### src/rtl/pc_fetch_ctrl.sv
// Fetch sequencer: owns the PC, drives the instruction-memory valid/ack port, handles stall and redirects.
// Optional macro PC_ALIGN_CHK_EN: misaligned redirect targets go to EXC_VECTOR and pulse misalign.
//
// state | meaning
// OFF   | in reset / first cycle after release, no request
// REQ   | request at pc outstanding until if_ack
// HOLD  | pipeline stalled, no request, pc held
module pc_fetch_ctrl #(
  parameter logic [31:0] RESET_PC   = 32'h0000_0000,
  parameter logic [31:0] EXC_VECTOR = 32'h0000_0020
) (
  input  logic        clk,
  input  logic        rst,
  input  logic        stall,
  input  logic        br_valid,
  input  logic [31:0] br_target,
  input  logic        flush,
  input  logic [31:0] flush_pc,
  input  logic        if_ack,
  output logic        ce,
  output logic        if_req,
  output logic [31:0] if_addr,
  output logic [31:0] pc,
  output logic        fetch_valid,
  output logic [31:0] fetch_pc,
  output logic        misalign
);

  localparam logic [1:0] ST_OFF  = 2'd0;
  localparam logic [1:0] ST_REQ  = 2'd1;
  localparam logic [1:0] ST_HOLD = 2'd2;

  logic [1:0]  r_state;
  logic [31:0] r_pc;
  logic        r_pend_vld;
  logic        r_pend_flush;
  logic [31:0] r_pend_tgt;
  logic        r_fetch_valid;
  logic [31:0] r_fetch_pc;
  logic        r_misalign;

  logic        w_redir_vld;
  logic [31:0] w_redir_tgt;
  logic        w_tgt_bad;
  logic [31:0] w_new_pc;

  // Redirect priority: same-cycle flush, pending flush, same-cycle branch, pending branch.
  always_comb begin
    w_redir_vld = 1'b1;
    w_redir_tgt = flush_pc;
    if (flush) begin
      w_redir_tgt = flush_pc;
    end else if (r_pend_vld && r_pend_flush) begin
      w_redir_tgt = r_pend_tgt;
    end else if (br_valid) begin
      w_redir_tgt = br_target;
    end else if (r_pend_vld) begin
      w_redir_tgt = r_pend_tgt;
    end else begin
      w_redir_vld = 1'b0;
    end
  end

`ifdef PC_ALIGN_CHK_EN
  assign w_tgt_bad = |w_redir_tgt[1:0];
  assign w_new_pc  = w_tgt_bad ? EXC_VECTOR : w_redir_tgt;
`else
  assign w_tgt_bad = 1'b0;
  assign w_new_pc  = w_redir_tgt & 32'hFFFF_FFFC;
`endif

  always_ff @(posedge clk or negedge rst) begin
    if (!rst) begin
      r_state       <= ST_OFF;
      r_pc          <= RESET_PC;
      r_pend_vld    <= 1'b0;
      r_pend_flush  <= 1'b0;
      r_pend_tgt    <= 32'h0;
      r_fetch_valid <= 1'b0;
      r_fetch_pc    <= 32'h0;
      r_misalign    <= 1'b0;
    end else begin
      r_fetch_valid <= 1'b0;
      r_misalign    <= 1'b0;
      case (r_state)
        ST_OFF: r_state <= ST_REQ;
        ST_REQ: begin
          if (if_ack) begin
            if (w_redir_vld) begin
              r_pc       <= w_new_pc;
              r_misalign <= w_tgt_bad;
            end else begin
              r_fetch_valid <= 1'b1;
              r_fetch_pc    <= r_pc;
              r_pc          <= r_pc + 32'd4;
            end
            r_pend_vld   <= 1'b0;
            r_pend_flush <= 1'b0;
            r_state      <= stall ? ST_HOLD : ST_REQ;
          end else if (flush) begin
            r_pend_vld   <= 1'b1;
            r_pend_flush <= 1'b1;
            r_pend_tgt   <= flush_pc;
          end else if (br_valid && !(r_pend_vld && r_pend_flush)) begin
            r_pend_vld   <= 1'b1;
            r_pend_flush <= 1'b0;
            r_pend_tgt   <= br_target;
          end
        end
        ST_HOLD: begin
          if (w_redir_vld) begin
            r_pc       <= w_new_pc;
            r_misalign <= w_tgt_bad;
          end
          if (!stall) r_state <= ST_REQ;
        end
        default: r_state <= ST_OFF;
      endcase
    end
  end

  assign ce          = (r_state != ST_OFF);
  assign if_req      = (r_state == ST_REQ);
  assign if_addr     = r_pc;
  assign pc          = r_pc;
  assign fetch_valid = r_fetch_valid;
  assign fetch_pc    = r_fetch_pc;
  assign misalign    = r_misalign;

endmodule

### config.mk
export PLATFORM = asap7
export DESIGN_NAME = pc_fetch_ctrl
export DESIGN_NICKNAME = d
export VERILOG_FILES = /design/src/rtl/pc_fetch_ctrl.sv
export SDC_FILE = /design/constraint.sdc
export NUM_CORES = 1
export LEC_CHECK = 0
export BUFFER_PORTS_ARGS = -buffer_cell BUFx2_ASAP7_75t_R
export CAP_MARGIN = 20
export CORE_ASPECT_RATIO = 2
export CORE_UTILIZATION = 55
export CORNER = TC
export DETAILED_ROUTE_END_ITERATION = 10
export PLACE_DENSITY = 0.86
export SYNTH_ARGS = -nofsm -noshare
export SYNTH_HDL_FRONTEND = slang
export SYNTH_SLANG_ARGS = --single-unit
### constraint.sdc
# times in ps, capacitances in fF
create_clock -name clk -period 530 [get_ports clk]
set_clock_uncertainty 15 [all_clocks]
set_input_delay 26.5 -clock clk [delete_from_list [all_inputs] [get_ports clk]]
set_output_delay 26.5 -clock clk [all_outputs]
set_load 1 [all_outputs]
==> metrics.cfg, run 1 <==
[outcome]
status=finished, final reports clean

[synth]
netlist.area_leader.share_pct=38.4
ys_async_sr_fraction_pct=100
syn_avg_cell_area_um2=0.127
yosys.area.top_type=DFFASRHQNx1
yosysSeqAreaShare_pct=38.4
synthTopCellsByCount=INVx1 (118), DFFASRHQNx1 (95), BUFx2 (87)
yosysWarnings=1
ys_types=35
synth_area_leaders=DFFASRHQNx1 (38%), BUFx2 (6.8%), AO21x1 (6.2%)
syn_inst=742
synth_flop_cell=DFFASRHQNx1
synth_seq_cells=95
yosysMostFrequentCell=INVx1
syn_area_um2=93.9

[clocking]
clk_pin_slew_ps=28
htreeDepth=3
cts_tree=built
clkSinkCount=95
cts_setup_buffers=0
clock_latency_ps=68
cts_made_buffers=9
root_buffer=BUFx4
clk_path_buf_depth=2

[placement]
post_dp_cell_area_um2=108
post-place-ws_ps=110
place.detailed.hpwl_um=1710
portBuffers=158
dpl.cell_count=1059
gp_congestion=0.635

[routing]
wirelength_um=2410
initialDrtViolationCount=322
firstDrtPassIters=4
vias=8377
ant_nets=0
wl_per_cell_um=2.05
drc=0
viasPerCell=7.15

[pwr]
seqPwrFrac_pct=39.8
combPwrFrac_pct=47.1
p_per_area_nw_per_um2=8240
p_total_mw=0.966
power_frac_clock_pct=13.2
swShare_pct=36.4
power.leakage_nw=77.8
switchingPower_mw=0.351
p_int_mw=0.615
peakVddDrop_v=0.00275

[setup_path]
r2r_slack_ps=81
critical_path_buf_inv_count=2
cp.arrival_ps=485
critPathRequiredTime_ps=566
path_cells=OA21x2 > NOR2x1 > OR3x1 > BUFx3 > AOI21x1 > BUFx2
reg2regPathDepth=6
cp-start-kind=register
cp_max_fo=22
cp_slowest_stage_delay_ps=106
endpoint_kind=register
path_delay_family=simple AND/OR/NAND/NOR gates
rr_startpoint=r_pend_vld$_DFFE_PN0P_
crit_slowest_cell=DFFASRHQNx1
r2r_end=r_pend_tgt[25]$_DFFE_PN0P_
criticalPathCategory=reg2reg

[die]
ios=170
dieArea_um2=230
die_h_um=20.5
core_um2=169
die_x_um=11.2
start_util_pct=55.7
rows=68

[finish]
utilization_pct=69.5
area_growth_syn_to_layout_pct=24.8
finalNetCount=1101
drive_gt1_share_pct=40.0
fin_area_um2=117
fillers=829
num_antenna_cells=0
final_cells=1172

[timing]
fmax_ghz=2.23
fin_tns_setup_ps=0
hold_viol_final=0
period_needed_ps=449
fin_crit_sh_pct=84.6
setup_viol_count_final=0
holdWs_ps=1.84
layout_setup_ws_ps=81.4
rsz0062_at_grt=false
relSlewSlack_pct=28.1
worst_pin_slew_ps=230
finalMaxSlewViolations=0

[min_path]
min_to=r_pend_tgt[6]$_DFFE_PN0P_
worstHoldPathType=in2reg
whs_path_depth=4
hp-start=flush_pc[6]

[global_route]
grt_max_degree=70
track_usage_pct=12.8
grt_pass1_wl_um=3790
grt_overflow=0
grt_pass1_vias=7721

[job]
maxCapViolCount=0

==> repair_timing <==
action                                  4_1_cts  5_1_grt
endpoints found under the setup margin        0        0
resized for setup                             0        0
hold buffers                                 91        6
hold endpoints to repair                    117        5
==> registers in the layout (all words and copies together), names as in the netlist <==
register and flops:
fetch_pc 30, fetch_valid 1, if_addr 30, r_pend_flush 1, r_pend_tgt 30, r_pend_vld 1
r_state 2
==> how the worst max path moves through the flow <==
stage	start	to	depth (start not counted)
4_1_cts	r_pend_vld$_DFFE_PN0P_	r_pend_tgt[25]$_DFFE_PN0P_	6
5_1_grt	r_pend_vld$_DFFE_PN0P_	r_pend_tgt[11]$_DFFE_PN0P_	6
3_5_place_dp	r_pend_vld$_DFFE_PN0P_	r_pend_tgt[21]$_DFFE_PN0P_	5
6_report	r_pend_vld$_DFFE_PN0P_	r_pend_tgt[25]$_DFFE_PN0P_	6
2_1_floorplan	if_addr[4]$_DFFE_PN0P_	if_addr[27]$_DFFE_PN0P_	6
3_3_place_gp	r_pend_vld$_DFFE_PN0P_	r_pend_tgt[21]$_DFFE_PN0P_	5
==> kinds of logic (layout without fill, tap and decap cells) <==
logic type	Yosys count	in the layout	synth area share [%]
adder cells (fa/ha/maj)	1	1	0.140
other	2	102	0.0932
buffers and inverters	208	402	12.6
flip-flops	95	95	38.4
AND/OR/NAND/NOR	166	166	16.4
AO/OA/AOI/OAI	270	270	32.5
==> placed cells by master, fill, tap and decap left out, drive strengths merged, types with 22 or more instances in the layout <==
cell,n
BUF,282
OA21,52
AO221,22
OR4,23
INV,120
OR3,26
AO21,67
DFFASRHQN,95
NAND2,47
AOI21,38
TIEHI,95
OA211,44
==> metal layers <==
layer,routed length [um],global-route usage [%],share of wire (%)
M4,365,3.57,15
M3,1270,27.5,53
M2,679,27.5,28
M5,96,3.77,4.0
M6,0,0,0
M7,0,0,0
==> area by class of cell <==
cell class              instances  area (um^2)  area share, %
multi-input cells             437         46.0           39.3
flip-flops and latches         95         36.0           30.7
clock inverters                 2        0.146          0.124
well taps                     136         3.97           3.39
clock buffers                  14         1.62           1.38
tie cells                     102         4.46           3.81
repair buffers                268         19.8           16.9
inverters                     118         5.16           4.41
==> power groups by stage <==
stage	clock network, mW	logic [mW]	registers, mW
final	0.127	0.454	0.384
after global routing	0.134	0.478	0.388
after CTS	0.127	0.454	0.383
after detailed placement	0	0.435	0.390
after global placement	0	0.429	0.388
after floorplan	0	0.328	0.378
==> worst min-delay path: stages <==
cell and delay, ps:
BUFx2 16, AND2x2 19, AO21x1 17, OA21x2 22
(Power assumes the default switching activity.)
==> inputs of run 2 (changes only) <==
ABC_AREA = 1   (was default)
CORE_UTILIZATION = 51   (was 55)
PLACE_DENSITY = 0.83   (was 0.86)
clock period = 410 ps   (was 530 ps; I/O delays follow)
==> metrics.cfg, run 2 <==
[setup_path]
cp.arrival_ps=387
path_cells=INVx3 > NOR2x2 > NAND2x2 > NAND2x1 > AND2x4 > BUFx3 > AO21x1 > AND2x2 > AOI21x1
cp_slowest_stage_delay_ps=88
criticalPathCategory=reg2reg
cp_max_fo=14
critPathRequiredTime_ps=447
cp-start-kind=register
endpoint_kind=register
crit_slowest_cell=DFFASRHQNx1

[die]
ios=170
dieArea_um2=268
core_um2=201
start_util_pct=51.7
die_h_um=22.2
die_x_um=12.1
rows=74

[timing]
fmax_ghz=2.85
rsz0062_at_grt=false
worst_pin_slew_ps=172
fin_crit_sh_pct=85.5
setup_viol_count_final=0
period_needed_ps=350
fin_tns_setup_ps=0
hold_viol_final=0
finalMaxSlewViolations=0
relSlewSlack_pct=46.4

[synth]
synth_seq_cells=95
yosysSeqAreaShare_pct=34.7
synthSimpleGateAreaFrac_pct=24.1
ys_types=35
yosys.area.top_type=DFFASRHQNx1
syn_area_um2=104
syn_avg_cell_area_um2=0.123
synth_flop_cell=DFFASRHQNx1
yosysMostFrequentCell=NOR2x1
netlist.area_leader.share_pct=34.7
synthXorXnorAreaFrac_pct=0.772
synthTopCellsByCount=NOR2x1 (129), AO21x1 (127), INVx1 (97)
synth_area_leaders=DFFASRHQNx1 (35%), NOR2x1 (11%), AO21x1 (11%)
synth_compound_area_share_pct=29.1
synth_comb_area_leader=compound AO/OA/AOI/OAI gates
ys_async_sr_fraction_pct=100
yosysWarnings=1
syn_inst=847
synthAdderAreaFrac_pct=0

[finish]
final_common_cell=BUFx2
area_growth_syn_to_layout_pct=26.3
utilization_pct=65.3
finalNetCount=1263
drive_gt1_share_pct=36.6
layout_common_cells=BUFx2 (300), NOR2x1 (129), AO21x1 (127), INVx1 (97)
fillers=1063
num_antenna_cells=0

[placement]
gp_congestion=0.626
place.detailed.hpwl_um=1860
portBuffers=158

[routing]
drc=0
initialDrtViolationCount=147
ant_nets=0
firstDrtPassIters=4
wl_per_cell_um=1.88
viasPerCell=6.40
wirelength_um=2530
vias=8615

[clocking]
htreeDepth=3
clk_pin_slew_ps=30
cts_tree=built
clkSinkCount=95
clk_path_buf_depth=2
clock_latency_ps=69
cts_setup_buffers=0
cts_made_buffers=9
root_buffer=BUFx4
holdBufCountCts=141
ctsResizeCount=0

[outcome]
status=finished, final reports clean

[global_route]
grt_pass1_vias=8208
track_usage_pct=11.4
grt_pass1_wl_um=3950
grt_max_degree=65
grt_overflow=0

[pwr]
power.leakage_nw=86.5
p_per_area_nw_per_um2=10900
peakVddDrop_v=0.00448

[job]
maxCapViolCount=0

[min_path]
worstHoldPathType=in2reg

[run 2: logic make-up (layout without fill, tap and decap cells)]
family	after synthesis	in the layout
AO/OA/AOI/OAI	287	287
AND/OR/NAND/NOR	269	269
buffers and inverters	189	440
flip-flops	95	95
XOR/XNOR	5	5
other	2	102
[run 2: path summary, 6_finish.rpt]
path	from	end	slack, ps	cells past startpoint
worst min register to register	if_addr[28]$_DFFE_PN0P_	if_addr[28]$_DFFE_PN0P_	46	1
min in group asynchronous	rst	r_pend_tgt[7]$_DFFE_PN0P_	8	6
worst max-delay path	r_pend_vld$_DFFE_PN0P_	if_addr[10]$_DFFE_PN0P_	60	9
max in group asynchronous	rst	r_pend_tgt[14]$_DFFE_PN0P_	301	6
worst max register to register	r_pend_vld$_DFFE_PN0P_	if_addr[10]$_DFFE_PN0P_	60	9
worst min-delay path	br_target[6]	if_addr[6]$_DFFE_PN0P_	3	5
[run 2: metal layers]
layer	GRT usage, %	share of wire, %	wire [um]
M6	0	0	0
M7	0	0	0
M3	26.4	55	1390
M4	2.77	10	255
M2	21.5	30	760
M5	4.67	5.1	128
[run 2: critical path: cells and delay by family (launching register included)]
kind                   cells  cell delay, ps
AND/OR/NAND/NOR            5             116
flip-flops                 1              88
buffers and inverters      2              66
AO/OA/AOI/OAI              2              40
[run 2: layout make-up]
cell class | count | area [um^2] | share of cell area [%]
well taps | 148 | 4.32 | 3.29
multi-input cells | 561 | 56.0 | 42.7
tie cells | 102 | 4.46 | 3.40
clock inverters | 4 | 0.321 | 0.245
repair buffers | 319 | 23.8 | 18.1
clock buffers | 12 | 1.40 | 1.07
flip-flops and latches | 95 | 36.0 | 27.5
inverters | 105 | 4.77 | 3.64
[run 2: per-stage QoR]
stage | hold WS (ps) | total power [mW] | std cells | worst slack [ps] | area [um^2]
after CTS | 0.200 | 1.44 | 1345 | 64.7 | 131
after global routing | 1.70 | 1.49 | 1346 | 51.0 | 131
after floorplan | -15.7 | 1.08 | 947 | 121 | 108
after global placement | 21.7 | 1.24 | 1188 | 67.9 | 119
final | 2.72 | 1.43 | 1346 | 59.6 | 131
after detailed placement | 20.8 | 1.25 | 1188 | 66.7 | 119
[run 2: power breakdown]
| part | switching [mW] | internal, mW | total [mW] |
|---|---|---|---|
| Combinational | 0.386 | 0.347 | 0.733 |
| Sequential | 0.123 | 0.413 | 0.536 |
| Clock | 0.0967 | 0.0667 | 0.163 |
| Total | 0.606 | 0.827 | 1.43 |
